[src/rtl/tc_timer_pkg.sv]
// Shared constants for the tc_timer peripheral: register offsets,
// CTRL field positions, mode encodings and FSM state encodings.
package tc_timer_pkg;

  // Word offsets decoded from addr[3:2]
  localparam logic [1:0] TC_CTRL   = 2'd0;
  localparam logic [1:0] TC_PRESET = 2'd1;
  localparam logic [1:0] TC_COUNT  = 2'd2;
  localparam logic [1:0] TC_RSVD   = 2'd3;

  // CTRL bit positions
  localparam int CTRL_EN      = 0;
  localparam int CTRL_MODE_LO = 1;
  localparam int CTRL_MODE_HI = 2;
  localparam int CTRL_IM      = 3;

  // MODE field encodings; 2 and 3 fall back to one-shot behaviour
  localparam logic [1:0] TC_MODE_ONESHOT = 2'd0;
  localparam logic [1:0] TC_MODE_RELOAD  = 2'd1;

  typedef enum logic [1:0] {
    ST_IDLE = 2'd0,
    ST_LOAD = 2'd1,
    ST_CNT  = 2'd2,
    ST_INT  = 2'd3
  } tc_state_e;

  // Assemble the CTRL read value from its stored fields
  function automatic logic [31:0] ctrl_word(input logic en, input logic [1:0] mode,
                                            input logic im);
    ctrl_word = {28'd0, im, mode, en};
  endfunction

endpackage

[src/rtl/tc_timer.sv]
// tc_timer: bus-programmable 32-bit down-counting timer with interrupt.
// Optional build macro TC_MODE1_EN enables the auto-reload mode; without it
// the MODE field is not stored, reads as 0, and every expiry is one-shot.
module tc_timer
  import tc_timer_pkg::*;
(
  input  logic        clk,
  input  logic        reset,
  input  logic [31:0] addr,
  input  logic        we,
  input  logic [31:0] wdata,
  output logic [31:0] rdata,
  output logic        irq
);

  tc_state_e   state_q, state_d;
  logic        ctrl_en_q, ctrl_im_q;
  logic [1:0]  ctrl_mode_q;
  logic [31:0] preset_q;
  logic [31:0] count_q, count_d;
  logic        irq_pending_q, irq_pending_d;
  logic        en_clear;
  logic        auto_reload;
  logic        wr_ctrl, wr_preset;
  logic        unused_bits;

  assign wr_ctrl   = we && (addr[3:2] == TC_CTRL);
  assign wr_preset = we && (addr[3:2] == TC_PRESET);

`ifdef TC_MODE1_EN
  // MODE field storage; only value 1 selects auto-reload
  always_ff @(posedge clk or negedge reset) begin
    if (!reset) begin
      ctrl_mode_q <= TC_MODE_ONESHOT;
    end else if (wr_ctrl) begin
      ctrl_mode_q <= wdata[CTRL_MODE_HI:CTRL_MODE_LO];
    end
  end
  assign auto_reload = (ctrl_mode_q == TC_MODE_RELOAD);
  assign unused_bits = ^{addr[31:4], addr[1:0], wdata[31:4]};
`else
  assign ctrl_mode_q = TC_MODE_ONESHOT;
  assign auto_reload = 1'b0;
  assign unused_bits = ^{addr[31:4], addr[1:0], wdata[31:4],
                         wdata[CTRL_MODE_HI:CTRL_MODE_LO]};
`endif

  // CTRL EN/IM storage; a bus write outranks the FSM clearing EN
  always_ff @(posedge clk or negedge reset) begin
    if (!reset) begin
      ctrl_en_q <= 1'b0;
      ctrl_im_q <= 1'b0;
    end else if (wr_ctrl) begin
      // NOTE: non-blocking assignments keep every flop sampling pre-edge values.
      ctrl_en_q <= wdata[CTRL_EN];
      ctrl_im_q <= wdata[CTRL_IM];
    end else if (en_clear) begin
      ctrl_en_q <= 1'b0;
    end
  end

  // PRESET storage; only consumed by the next LOAD
  always_ff @(posedge clk or negedge reset) begin
    if (!reset) begin
      preset_q <= 32'd0;
    end else if (wr_preset) begin
      preset_q <= wdata;
    end
  end

  // Next-state, next-count and pending-flag logic
  always_comb begin
    // NOTE: assigning every output a default first prevents latch inference.
    state_d       = state_q;
    count_d       = count_q;
    irq_pending_d = irq_pending_q;
    en_clear      = 1'b0;
    case (state_q)
      ST_IDLE: begin
        if (ctrl_en_q) state_d = ST_LOAD;
      end
      ST_LOAD: begin
        count_d = preset_q;
        state_d = ST_CNT;
      end
      ST_CNT: begin
        if (!ctrl_en_q) begin
          state_d = ST_IDLE;
        end else if (count_q > 32'd1) begin
          count_d = count_q - 32'd1;
        end else begin
          // COUNT of 0 or 1 both expire here, so PRESET=0 times like PRESET=1
          count_d       = 32'd0;
          irq_pending_d = 1'b1;
          state_d       = ST_INT;
        end
      end
      ST_INT: begin
        state_d = ST_IDLE;
        if (auto_reload) irq_pending_d = 1'b0;
        else             en_clear      = 1'b1;
      end
      default: state_d = ST_IDLE;
    endcase
    // Software acknowledges by writing CTRL or PRESET
    if (wr_ctrl || wr_preset) irq_pending_d = 1'b0;
  end

  // FSM, COUNT and pending-flag registers
  always_ff @(posedge clk or negedge reset) begin
    if (!reset) begin
      state_q       <= ST_IDLE;
      count_q       <= 32'd0;
      irq_pending_q <= 1'b0;
    end else begin
      state_q       <= state_d;
      count_q       <= count_d;
      irq_pending_q <= irq_pending_d;
    end
  end

  // Zero-latency register read; reserved offset returns 0
  always_comb begin
    rdata = 32'd0;
    case (addr[3:2])
      TC_CTRL:   rdata = ctrl_word(ctrl_en_q, ctrl_mode_q, ctrl_im_q);
      TC_PRESET: rdata = preset_q;
      TC_COUNT:  rdata = count_q;
      default:   rdata = 32'd0;
    endcase
  end

  assign irq = irq_pending_q & ctrl_im_q;

endmodule

[config.mk]
export PLATFORM = ihp-sg13g2
export DESIGN_NAME = tc_timer
export DESIGN_NICKNAME = d
export VERILOG_FILES = /design/src/rtl/tc_timer_pkg.sv /design/src/rtl/tc_timer.sv
export SDC_FILE = /design/constraint.sdc
export NUM_CORES = 1
export LEC_CHECK = 0
export ABC_AREA = 1
export BUFFER_PORTS_ARGS = -buffer_cell sg13g2_buf_2
export CAP_MARGIN = 0
export CORE_MARGIN = 25
export CORE_UTILIZATION = 55
export DETAILED_ROUTE_END_ITERATION = 16
export PLACE_DENSITY = 0.83
export SETUP_SLACK_MARGIN = 0.2
export SYNTH_ARGS = -nofsm -noshare
export SYNTH_HDL_FRONTEND = slang
export SYNTH_SLANG_ARGS = --single-unit
[constraint.sdc]
create_clock -name clk -period 1.6 [get_ports clk]
set_clock_uncertainty 0.15 [all_clocks]
set_input_delay 0.32 -clock clk [delete_from_list [all_inputs] [get_ports clk]]
set_output_delay 0.32 -clock clk [all_outputs]
set_load 0.01 [all_outputs]
Word level (Yosys, flattened, before mapping)
Index checks and enable logic that the tools add are counted.
{"block": "word_totals", "regBits": 69, "latchBits": 0, "ram_bits": 0, "romBits": 0, "n_memories": 0}
{"block": "op_classes", "n_addsub": 1, "mul": 0, "n_div": 0, "order_cmp": 1, "n_eq_ne": 9, "n_shift": 0, "n_mux": 15, "bitwise": 1, "n_reduce_logical": 12}
{"operator": "one-hot mux 32 bit (3 select lines)", "count": 1}
{"operator": "two-way mux 32 bit", "count": 2}
{"operator": "one-hot mux 32 bit (2 select lines)", "count": 1}
{"operator": "greater-than comparator 32 x 1 -> 1 bit, second input constant", "count": 1}
{"operator": "subtractor 32 x 1 -> 32 bit, second input constant", "count": 1}
{"operator": "one-hot mux 2 bit (4 select lines)", "count": 1}
{"operator": "nonzero test 2 bit", "count": 4}
{"operator": "two-way mux 1 bit", "count": 7}
{"operator": "== test 2 bit, second input constant", "count": 3}
{"operator": "two-way mux 2 bit", "count": 3}
{"operator": "== test 2 x 1 -> 1 bit, second input constant", "count": 2}
{"operator": "zero test 2 bit", "count": 2}
{"operator": "!= test 2 bit, second input constant", "count": 2}
{"operator": "AND reduction 2 bit", "count": 2}
{"operator": "!= test 3 bit, second input constant", "count": 1}
{"operator": "AND reduction 3 bit", "count": 1}
{"operator": "logical AND 1 bit", "count": 2}
{"operator": "!= test 2 x 1 -> 1 bit, second input constant", "count": 1}
{"operator": "AND 1 bit", "count": 1}
{"operator": "logical OR 1 bit", "count": 1}

Longest topological paths before layout
Gate-level depths: netlist (run 1).
{"block": "logic_depth", "depth_word": 5, "ltp_mapped": 11, "ltp_nobuf": 10}

Least setup slack after synthesis (run 1)
OpenSTA, ideal clock, no wires.
{"block": "synth_timing", "kind": "input-to-output", "startpoint": "input port addr[2]", "endpoint": "output port rdata[10]", "arrival_ns": 0.806, "required_ns": 1.130, "path_slack_ns": 0.324, "stages": 5, "path_buffers": 1, "cell_sequence": "inv_1 nor2_1 buf_1 nand2_1 o21ai_1"}
{"block": "synth_via", "elab_chain_cells": 2, "elab_cells_between_ends": 4, "classes_between": "eq/ne (2); mux (1); reduce/logical (1)"}
{"element": "start, declared", "line_no": "tc_timer.sv:9", "source": "input logic [31:0] addr,"}
{"element": "== test 2 bit, or another cell as far along", "line_no": "tc_timer.sv:125", "source": "case (addr[3:2])"}
{"element": "one-hot mux 32 bit (3 select lines) (*)", "line_no": "tc_timer.sv:125"}
{"element": "end, declared", "line_no": "tc_timer.sv:12", "source": "output logic [31:0] rdata,"}
Mark *: on every way between the ends. The rest lies on a longest branch, timed or not.

Final worst setup path (run 1)
{"block": "layout_timing", "startpoint": "register count_q[5]", "endpoint": "register count_q[18]"}
{"block": "layout_via", "elab_chain_cells": 4, "elab_cells_between_ends": 5, "classes_between": "add/sub (1); order compare (1); mux (3)"}
{"element": "start, declared", "line_no": "tc_timer.sv:20", "source": "logic [31:0] count_q, count_d;"}
{"element": "start signal, assigned", "line_no": "tc_timer.sv:117", "source": "count_q <= count_d;"}
{"element": "subtractor 32 x 1 -> 32 bit / greater-than comparator 32 x 1 -> 1 bit (equally long branches)", "line_no": "tc_timer.sv:90, tc_timer.sv:89"}
{"element": "two-way mux 32 bit (*)", "line_no": "tc_timer.sv:89", "source": "end else if (count_q > 32'd1) begin"}
{"element": "two-way mux 32 bit (*)", "line_no": "tc_timer.sv:87", "source": "if (!ctrl_en_q) begin"}
{"element": "one-hot mux 32 bit (2 select lines) (*)", "line_no": "tc_timer.sv:78", "source": "case (state_q)"}
Mark *: on every way between the ends. The rest lies on a longest branch, timed or not. The select of a mux whose other input is x is not followed.
A chain may end at the register's enable or synchronous reset.

==> qor.csv, run 1 <==
stage,metric,value,unit
outcome,outcome,"finished, violations left",
outcome,failing checks,fanout limit,
global_routing,GRT Util Overall,0.07939,
global_routing,grt ovf,0,
worst_setup_path,WS Path Type,flip-flop to flip-flop,
layout,share of layout cells above drive strength 1,0.2704,
timing,setup TNS,0,ns
timing,min Tclk post-route,1.441,ns
layout,"commonest non-fill, non-tap cell in the layout",nand2_1,
timing,unrepaired setup endpoints after global routing,yes,
worst_setup_path,worst endpoint data arrival time,1.50,ns
synth,post-synthesis sequential area ratio,0.4843,
worst_setup_path,Worst Path Max Fanout,3,
power,PD cells,728.0,mW/mm2
timing,period utilisation layout,0.9009,
synth,post-synthesis net count,541,
power,"Power, Total",6.642,mW
min_path,Worst Hold Class,primary input to flip-flop,
layout,area grow syn2layout,30.70,%
placed_design,number of port buffers,69,
clocking,H-tree depth,4,
synth,Syn Area/Cell,14.73,um2
clocking,Max clock buf depth,2,
route,Via-to-Cell Ratio,6.425,
timing,slew margin rel.,0.9005,
die,die height,162.7,um
synth,Syn Inst Count,474,
die,io pins,100,
worst_setup_path,Worst EP required,1.66,ns
route,DRC Markers,0,
layout,Finished Layout Cells,636,
route,Pre-Repair DR Iteration Count,4,
synth,Yosys reg bits,69,
job,Max-cap violations,0,
synth,synthesized area,0.006980,mm2
die,Die Area,0.02646,mm2
global_routing,first-pass GRT wire length,24180,um
layout,Final nets,694,
clocking,insertion delay to the later sink of the worst-skew pair,0.33,ns
die,CORE AREA,0.01226,mm2
route,Iteration-0 DRC Markers,431,
power,leak pwr,274.8,nW
die,die width,162.7,um
global_routing,vias in the first global route,3744,
timing,Slew Limit Fails,0,
clocking,CTS tree,done,
route,Routed WL,17460,um
route,Metal2 wire length,8881,um
clocking,clk root buf,buf_4,
timing,Slew @ Worst Pin,0.2496,ns
layout,fillers,506,
die,Cell Rows,29,
timing,final setup violation count,0,
placed_design,Placer Congestion,0.5043,
placed_design,dpl cells,573,
timing,Final Hold Fails,0,
route,Metal3 routed WL,7034,um
worst_setup_path,Worst Setup End Kind,flip-flop,
placed_design,Detailed Place HPWL,11780,um
timing,highest clock rate,693.8,MHz
synth,"Distinct cells, synth",22,
route,Detail Route Antenna Nets,0,
route,detail-routed net length per standard cell,27.45,um
global_routing,initial antenna violation count,0,
layout,most frequent cells in the layout,"nand2_1, buf_2, dfrbpq_1",
timing,number of max-fanout violations in the final report,1,
clocking,clk slew on worst S/H paths,0.04,ns
synth,Synth Warn #,1,
route,vias post-DR,4086,
worst_setup_path,critical path startpoint category,flip-flop,
global_routing,largest net degree at the start of global routing,17,
route,WL Metal4,1524,um
die,tap cells,0,
power,Peak VDD IR,8.074,mV
clocking,CTS Sinks,69,
clocking,total CTS buffers,17,
die,Initial Utilization,0.5693,
layout,# diodes,0,
cells by family after synthesis:
| kind of cell | Yosys count | synth area share |
|---|---|---|
| xor+xnor | 3 | 0.006239 |
| simple gates | 171 | 0.1900 |
| mux | 30 | 0.07799 |
| compound gates | 123 | 0.1668 |
| flops | 69 | 0.4843 |
| buf+inv | 78 | 0.07461 |
path summary, 6_finish.rpt:
kind                               startpoint             to  slack, ns  cells after the start
worst max-delay path               count_q[5]    count_q[18]       0.16                     10
worst min-delay path                wdata[30]   preset_q[30]       0.03                      2
worst max register to register     count_q[5]    count_q[18]       0.16                     10
worst min register to register  irq_pending_q  irq_pending_q       0.15                      2
max in group asynchronous               reset     state_q[0]       0.81                      3
min in group asynchronous               reset   preset_q[18]       0.20                      2
cells in the mapped netlist:
cell      instances  area [um2]
buf_8             1       23.59
mux2_1           30       544.3
buf_1            17       123.4
and2_1            3       27.22
inv_1            50       272.2
nand2_1          89       645.9
o21ai_1          51       462.7
buf_4             3       43.55
a22oi_1          23       249.5
buf_2             4       36.29
nand2b_1          1       9.072
a21oi_1          47       426.4
nor3_1            2       18.14
a21o_1            2       25.40
nand3_1          20       181.4
xnor2_1           3       43.55
nor2b_2           1       12.70
dfrbpq_1         69        3380
nor2_1           46       333.8
inv_2             3       21.77
nor2_2            5       54.43
nand2_2           4       43.55
layout make-up:
class	count	area, um2	area share
flip-flops and latches	69	3397	0.3723
clock buffers	17	391.9	0.04296
multi-input cells	327	3175	0.3481
inverters	53	317.5	0.03481
clock inverters	11	59.88	0.006563
repair buffers	159	1782	0.1953
sequential cells by signal (all words and copies together), names as in the netlist:
name / cells
ctrl_im_q: 1
irq_pending_q: 1
ctrl_en_q: 1
state_q: 2
count_q: 32
preset_q: 32
per-stage QoR:
step	worst slack (ns)	area (um2)	util	hold WS [ns]
detailed placement	0.06523	7864	0.6414	0.1370
floorplan	0.3240	6980	-	0.1132
global route	0.07190	9123	0.7441	-0.00008532
finish	0.1586	9123	0.7441	0.02979
global placement	0.06721	7864	0.6414	0.1273
CTS	0.1902	8598	0.7013	0.01520
critical path, stage by stage, from the launching register on:
cell	delay (ns)
dfrbpq_1	0.19
nor2_2	0.09
nand2_2	0.08
nor2_2	0.09
buf_2	0.11
buf_1	0.08
nand3_1	0.15
nor2_1	0.13
nor2_1	0.06
o21ai_1	0.10
a21oi_1	0.10
per-layer routing:
layer / GRT usage / vias to the layer above / share of wire
Metal1: - / 1943 / -
Metal4: 0.002067 / 2 / 0.087
Metal3: 0.1192 / 277 / 0.40
Metal2: 0.2065 / 1864 / 0.51
Metal5: 0 / - / 0.0011
where the power goes:
| part | switching, mW | internal, mW | total (mW) |
|---|---|---|---|
| sequential | 0.313 | 3.12 | 3.43 |
| combinational | 1.14 | 0.797 | 1.94 |
| clock | 0.499 | 0.773 | 1.27 |
| total | 1.95 | 4.69 | 6.64 |
repair_timing:
item                                    CTS  global route
hold buffers                              1             2
setup buffers                             4            28
gates resized for setup                  35            49
pin swaps                                 8            27
endpoints found under the hold margin     1             2
endpoints found under the setup margin   58            63
No activity file was read; power rests on OpenSTA's default activity.
==> run 2: changes to the inputs <==
--- a/config.mk
+++ b/config.mk
@@ -9,9 +9,9 @@
 export BUFFER_PORTS_ARGS = -buffer_cell sg13g2_buf_2
 export CAP_MARGIN = 0
 export CORE_MARGIN = 25
-export CORE_UTILIZATION = 55
+export CORE_UTILIZATION = 49
 export DETAILED_ROUTE_END_ITERATION = 16
-export PLACE_DENSITY = 0.83
+export PLACE_DENSITY = 0.78
 export SETUP_SLACK_MARGIN = 0.2
 export SYNTH_ARGS = -nofsm -noshare
 export SYNTH_HDL_FRONTEND = slang
==> constraint.sdc (replaced) <==
create_clock -name clk -period 1.3 [get_ports clk]
set_clock_uncertainty 0.15 [all_clocks]
set_input_delay 0.26 -clock clk [delete_from_list [all_inputs] [get_ports clk]]
set_output_delay 0.26 -clock clk [all_outputs]
set_load 0.01 [all_outputs]
==> run 2 against run 1 <==
The run ends with fanout limit, setup timing unresolved. Critical path depth increased by 2. First-iteration DRC count increased by 23%. Clock-buffer cell count unchanged. Worst setup slack got worse by 0.34 ns. Cell count increased by 17%. Wire length increased by 24%. Global-route usage increased by 0.57 points. Register-to-register slack got worse by 0.34 ns. Combinational power increased by 78%. Die area increased by 8.4%. Flip-flop and latch count unchanged. Via count increased by 17%. Critical path type unchanged. Largest cell class unchanged.
==> qor.csv, run 2 (same netlist as run 1, synthesis figures left out) <==
stage,metric,value,unit,change
die,Cell Rows,31,,+6.9%
route,Routed WL,21570,um,+24%
clocking,Max clock buf depth,2,,unchanged
clocking,insertion delay to the later sink of the worst-skew pair,0.34,ns,about the same
route,vias post-DR,4792,,+17%
layout,most frequent cells in the layout,"buf_1, buf_2, o21ai_1",,
route,Detail Route Antenna Nets,0,,unchanged
layout,biggest registers after layout,"count_q (32), preset_q (32), state_q (2)",,
clocking,clk slew on worst S/H paths,0.04,ns,about the same
die,die width,169.4,um,+4.1%
route,Metal2 wire length,10860,um,+22%
clocking,H-tree depth,4,,unchanged
worst_setup_path,Worst EP required,1.35,ns,-0.31 ns
worst_setup_path,WS Path Type,flip-flop to flip-flop,,
worst_setup_path,Worst Setup End Kind,flip-flop,,
job,Max-cap violations,0,,unchanged
die,Initial Utilization,0.5024,,-0.06692
route,WL Metal4,2615,um,+72%
route,DRC Markers,0,,unchanged
outcome,outcome,"finished, violations left",,
route,Iteration-0 DRC Markers,528,,+23%
placed_design,Placer Congestion,0.4950,,-1.8%
worst_setup_path,Buf/Inv on CP,4,,+2
layout,fillers,472,,-6.7%
timing,Final Hold Fails,0,,unchanged
timing,min Tclk post-route,1.485,ns,+0.04381 ns
timing,period utilisation layout,1.142,,+0.2416
die,CORE AREA,0.01389,mm2,+13%
worst_setup_path,Top delay family on crit path,simple AND/OR/NAND/NOR gates,,
layout,"commonest non-fill, non-tap cell in the layout",buf_1,,
outcome,failing checks,"fanout limit, setup timing",,
die,Die Area,0.02868,mm2,+8.4%
worst_setup_path,CP peak stage delay,0.19,ns,about the same
global_routing,GRT Util Overall,0.08512,,+0.005729
power,Peak VDD IR,17.96,mV,+120%
worst_setup_path,critical path startpoint category,flip-flop,,
timing,unrepaired setup endpoints after global routing,yes,,
route,Pre-Repair DR Iteration Count,5,,+1
placed_design,Detailed Place HPWL,12140,um,+3.0%
power,"Power, Total",9.351,mW,+41%
worst_setup_path,RR Startpoint,count_q[17],,
clocking,CTS Sinks,69,,unchanged
timing,Hold WS,0.02401,ns,-0.005772 ns
global_routing,grt ovf,0,,unchanged
timing,number of max-fanout violations in the final report,1,,unchanged
route,Via-to-Cell Ratio,6.441,,+0.25%
placed_design,number of port buffers,69,,unchanged
clocking,total CTS buffers,17,,unchanged
global_routing,largest net degree at the start of global routing,17,,unchanged
layout,area grow syn2layout,55.47,%,
timing,slew margin rel.,0.9031,,+0.002656
worst_setup_path,"Slowest-stage cell, CP",dfrbpq_1,,
die,die height,169.4,um,+4.1%
die,io pins,100,,unchanged
power,PD cells,861.7,mW/mm2,+18%
timing,Slew @ Worst Pin,0.2429,ns,-0.006660 ns
die,tap cells,0,,unchanged
timing,Slew Limit Fails,0,,unchanged
timing,final setup margin,-0.1852,ns,-0.3438 ns
worst_setup_path,Setup crit start,count_q[17],,
route,detail-routed net length per standard cell,28.99,um,+5.6%
layout,share of layout cells above drive strength 1,0.3844,,+0.1140
worst_setup_path,worst endpoint data arrival time,1.53,ns,+0.03 ns
layout,# diodes,0,,unchanged
route,Metal3 routed WL,8028,um,+14%
worst_setup_path,Worst Path Max Fanout,8,,+5
layout,Final nets,802,,+16%
worst_setup_path,CP cell instances,nor2_1 > nand2_2 > nor2_2 > buf_2 > buf_1 > nand2_2 > nor2_2 > a21oi_2 > buf_8 > buf_16 > o21ai_1 > a22oi_1,,
timing,highest clock rate,673.3,MHz,-2.9%
global_routing,initial antenna violation count,0,,unchanged
clocking,clk root buf,buf_4,,
clocking,CTS tree,done,,
placed_design,post-placement cell area,0.008500,mm2,+8.1%
global_routing,vias in the first global route,4221,,+13%
min_path,Worst Hold Class,primary input to async pin,,
layout,design area,0.01085,mm2,+19%
global_routing,first-pass GRT wire length,27990,um,+16%
timing,final setup violation count,36,,+36
power,leak pwr,316.3,nW,+15%
-- run 2: cell count changes in the layout (fill, tap and decap cells not counted), moves of 13 or more --
cell,previous run,this run
buf_1,53,98
nand2_1,81,43
nand2_2,12,50
dlygate4sd3_1,3,33
inv_1,56,37
buf_8,24,39
dfrbpq_1,60,45
dfrbpq_2,9,24
buf_2,80,94
inv_2,6,19
-- run 2: layout make-up --
cell class	count	area, um2	share of cell area
clock buffer	17	391.9	0.03611
multi-input combinational	327	3358	0.3095
sequential	69	3424	0.3155
clock inverter	11	59.88	0.005517
inverter	53	388.3	0.03578
timing repair buffer	267	3230	0.2976
-- run 2: worst paths after layout --
path	end	slack (ns)	cells past startpoint
worst max-delay path	count_q[17]	-0.19	12
worst min-delay path	count_q[15]	0.02	1
worst max register to register	count_q[17]	-0.19	12
worst min register to register	irq_pending_q	0.16	2
max in group asynchronous	preset_q[5]	0.63	3
min in group clk	ctrl_im_q	0.05	3
-- run 2: layer usage --
metal / track usage / share of wire
Metal2: 0.2319 / 0.50
Metal3: 0.1193 / 0.37
Metal4: 0.002519 / 0.12
Metal5: 0 / 0.0030
-- run 2: report_power, final --
group / switching [mW] / internal (mW)
clock network: 0.665 / 0.953
registers: 0.394 / 3.88
logic: 1.85 / 1.61
total: 2.91 / 6.44
-- run 2: timing repair --
action | 4_1_cts | 5_1_grt
endpoints found under the hold margin | 35 | 0
setup endpoints to repair | 67 | 68
hold buffers | 33 | 0
pin swaps | 43 | 34
setup buffers | 38 | 24
gates resized for setup | 98 | 81
-- run 2: through the flow --
stage               TNS (ns)  utilization  std cells  setup slack (ns)
floorplan                  0            -        474           0.04954
global placement     -0.2082       0.6119        621          -0.04878
detailed placement    -1.533       0.6119        621           -0.1241
CTS                        0       0.7365        720          0.003397
global route          -6.545       0.7811        744           -0.2389
finish                -4.171       0.7811        744           -0.1852
==> run 3: changes to the inputs <==
--- a/config.mk
+++ b/config.mk
@@ -12,6 +12,7 @@
 export CORE_UTILIZATION = 49
 export DETAILED_ROUTE_END_ITERATION = 16
 export PLACE_DENSITY = 0.78
+export RECOVER_POWER = 100
 export SETUP_SLACK_MARGIN = 0.2
 export SYNTH_ARGS = -nofsm -noshare
 export SYNTH_HDL_FRONTEND = slang
==> run 3 against run 2 <==
The run still ends with fanout limit, setup timing unresolved. Sequential power is essentially flat. Sequential share of layout area is 0.56 points higher. Final area is 1.8% lower. Worst setup slack gained 0.015 ns. First-iteration DRC count fell by 5.7%. Register-to-register slack improved by 0.02 ns. Core utilization decreased by 1.4 points. Hold slack improved by 0.019 ns. Via count shrank 0.13%. Clock power barely moved. Global-route usage did not move. Fmax up 1.0%. Critical endpoint unchanged.
==> qor.csv, run 3 (same netlist as run 1, synthesis figures left out) <==
stage,metric,value,unit,change
clocking,Max clock buf depth,2,,unchanged
layout,utilization after layout,0.7671,,-0.01397
placed_design,worst slack at placement,-0.1241,ns,unchanged
route,DRC Markers,0,,unchanged
worst_setup_path,CP cell instances,nor2_2 > nand2_2 > nor2_2 > buf_1 > nand2_2 > nor2_2 > a21oi_2 > buf_8 > buf_16 > o21ai_1 > a22oi_1,,
worst_setup_path,WS Path Type,flip-flop to flip-flop,,
worst_setup_path,"Slowest-stage cell, CP",dfrbpq_2,,
die,Initial Utilization,0.5024,,unchanged
power,P_int,6.419,mW,-0.38%
layout,area grow syn2layout,52.69,%,
placed_design,Detailed Place HPWL,12140,um,unchanged
power,Comb pwr share,0.369,,about the same
timing,Slew Limit Fails,0,,unchanged
timing,min Tclk post-route,1.470,ns,-0.01505 ns
power,"Power, Total",9.337,mW,-0.16%
die,die width,169.4,um,unchanged
layout,share of layout cells above drive strength 1,0.3616,,-0.02285
layout,fillers,492,,+4.2%
placed_design,Placer Congestion,0.4950,,unchanged
timing,period utilisation layout,1.131,,-0.01158
die,die height,169.4,um,unchanged
worst_setup_path,r2r setup slk,-0.17,ns,+0.02 ns
global_routing,first-pass GRT wire length,27990,um,unchanged
power,clock share of power,0.174,,about the same
worst_setup_path,worst endpoint data arrival time,1.52,ns,about the same
timing,Final Hold Fails,0,,unchanged
die,Die Area,0.02868,mm2,unchanged
route,Iteration-0 DRC Markers,498,,-5.7%
clocking,insertion delay to the later sink of the worst-skew pair,0.34,ns,about the same
power,Switching Share,0.3125,,+0.001533
layout,Final nets,802,,unchanged
power,leak pwr,320.8,nW,+1.4%
global_routing,grt ovf,0,,unchanged
min_path,Worst Hold Class,primary input to flip-flop,,
worst_setup_path,Worst Setup End Kind,flip-flop,,
worst_setup_path,critical path startpoint category,flip-flop,,
timing,setup TNS,-4.465,ns,-0.2935 ns
outcome,outcome,"finished, violations left",,
placed_design,number of port buffers,69,,unchanged
clocking,total CTS buffers,17,,unchanged
route,vias post-DR,4786,,-0.13%
route,Routed WL,21620,um,+0.21%
power,sequential share of power,0.457,,about the same
timing,Hold WS,0.04263,ns,+0.01862 ns
route,Via-to-Cell Ratio,6.433,,-0.13%
layout,Finished Layout Cells,744,,unchanged
route,detail-routed net length per standard cell,29.05,um,+0.21%
timing,slew margin rel.,0.8971,,-0.006061
route,Detail Route Antenna Nets,0,,unchanged
placed_design,dpl cells,621,,unchanged
worst_setup_path,Worst EP required,1.35,ns,about the same
timing,unrepaired setup endpoints after global routing,yes,,
placed_design,post-placement cell area,0.008500,mm2,unchanged
outcome,failing checks,"fanout limit, setup timing",,
layout,most frequent cells in the layout,"buf_1, buf_2, o21ai_1",,
clocking,clk slew on worst S/H paths,0.04,ns,about the same
power,Sw Pwr,2.917,mW,+0.34%
die,CORE AREA,0.01389,mm2,unchanged
die,Cell Rows,31,,unchanged
global_routing,largest net degree at the start of global routing,17,,unchanged
timing,number of max-fanout violations in the final report,1,,unchanged
die,tap cells,0,,unchanged
layout,# diodes,0,,unchanged
layout,biggest registers after layout,"count_q (32), preset_q (32), state_q (2)",,
route,Pre-Repair DR Iteration Count,5,,unchanged
clocking,CTS tree,done,,
worst_setup_path,Most Frequent Cell on Critical Path,nor2_2,,
timing,final setup margin,-0.1702,ns,+0.01505 ns
worst_setup_path,CP peak stage delay,0.20,ns,about the same
layout,"commonest non-fill, non-tap cell in the layout",buf_1,,
clocking,CTS Sinks,69,,unchanged
clocking,clk root buf,buf_4,,
timing,highest clock rate,680.2,MHz,+1.0%
power,Peak VDD IR,18.14,mV,+1.0%
global_routing,GRT Util Overall,0.08512,,unchanged
job,Max-cap violations,0,,unchanged
worst_setup_path,Worst Path Max Fanout,8,,unchanged
die,io pins,100,,unchanged
layout,design area,0.01066,mm2,-1.8%
global_routing,vias in the first global route,4221,,unchanged
global_routing,initial antenna violation count,0,,unchanged
timing,Slew @ Worst Pin,0.2581,ns,+0.01520 ns
timing,final setup violation count,63,,+75%
clocking,H-tree depth,4,,unchanged
power,PD cells,876.0,mW/mm2,+1.7%
==> run 3: worst paths after layout <==
path	endpoint	start	cells past startpoint
setup reg to reg	count_q[17]	count_q[8]	11
max in group asynchronous	count_q[23]	reset	3
setup / recovery	count_q[17]	count_q[8]	11
hold / removal	ctrl_im_q	we	3
hold reg to reg	irq_pending_q	irq_pending_q	2
min in group asynchronous	count_q[15]	reset	1
==> run 3: repair_timing <==
action                                 4_1_cts  5_1_grt
endpoints found under the hold margin       35        0
setup endpoints to repair                   67       68
hold buffers                                33        0
resized for setup                           98       81
setup buffers                               38       24
gates cloned                                 0        0
pin swaps                                   43       34
==> run 3: layout make-up <==
type	instances	area [um2]	area share
multi-input cells	327	3358	0.3151
repair buffers	267	3050	0.2862
clock buffers	17	391.9	0.03677
flip-flops and latches	69	3422	0.3211
inverters	53	375.6	0.03524
clock inverters	11	59.88	0.005618
==> run 3: routing by layer <==
metal   part of all wire  wire, um  global-route usage  vias up
Metal5            0.0028        60                   0        -
Metal2              0.52     11160              0.2319     2234
Metal1                 -         -                   -     2162
Metal4              0.11      2350            0.002519       10
Metal3              0.37      8047              0.1193      380
==> run 3: power by group through the flow <==
| stage | sequential, mW | clock, mW | combinational, mW |
|---|---|---|---|
| global route | 4.31 | 1.71 | 3.71 |
| floorplan | 4.08 | 0 | 1.45 |
| global placement | 4.11 | 0 | 2.18 |
| CTS | 4.15 | 1.58 | 2.74 |
| finish | 4.27 | 1.62 | 3.45 |
| detailed placement | 4.14 | 0 | 2.27 |
==> run 3: worst max-delay path, delay by kind of cell, from the launching register on <==
kind	cells	cell delay (ns)
compound gates	3	0.27
flops	1	0.20
buf+inv	3	0.30
simple gates	5	0.40
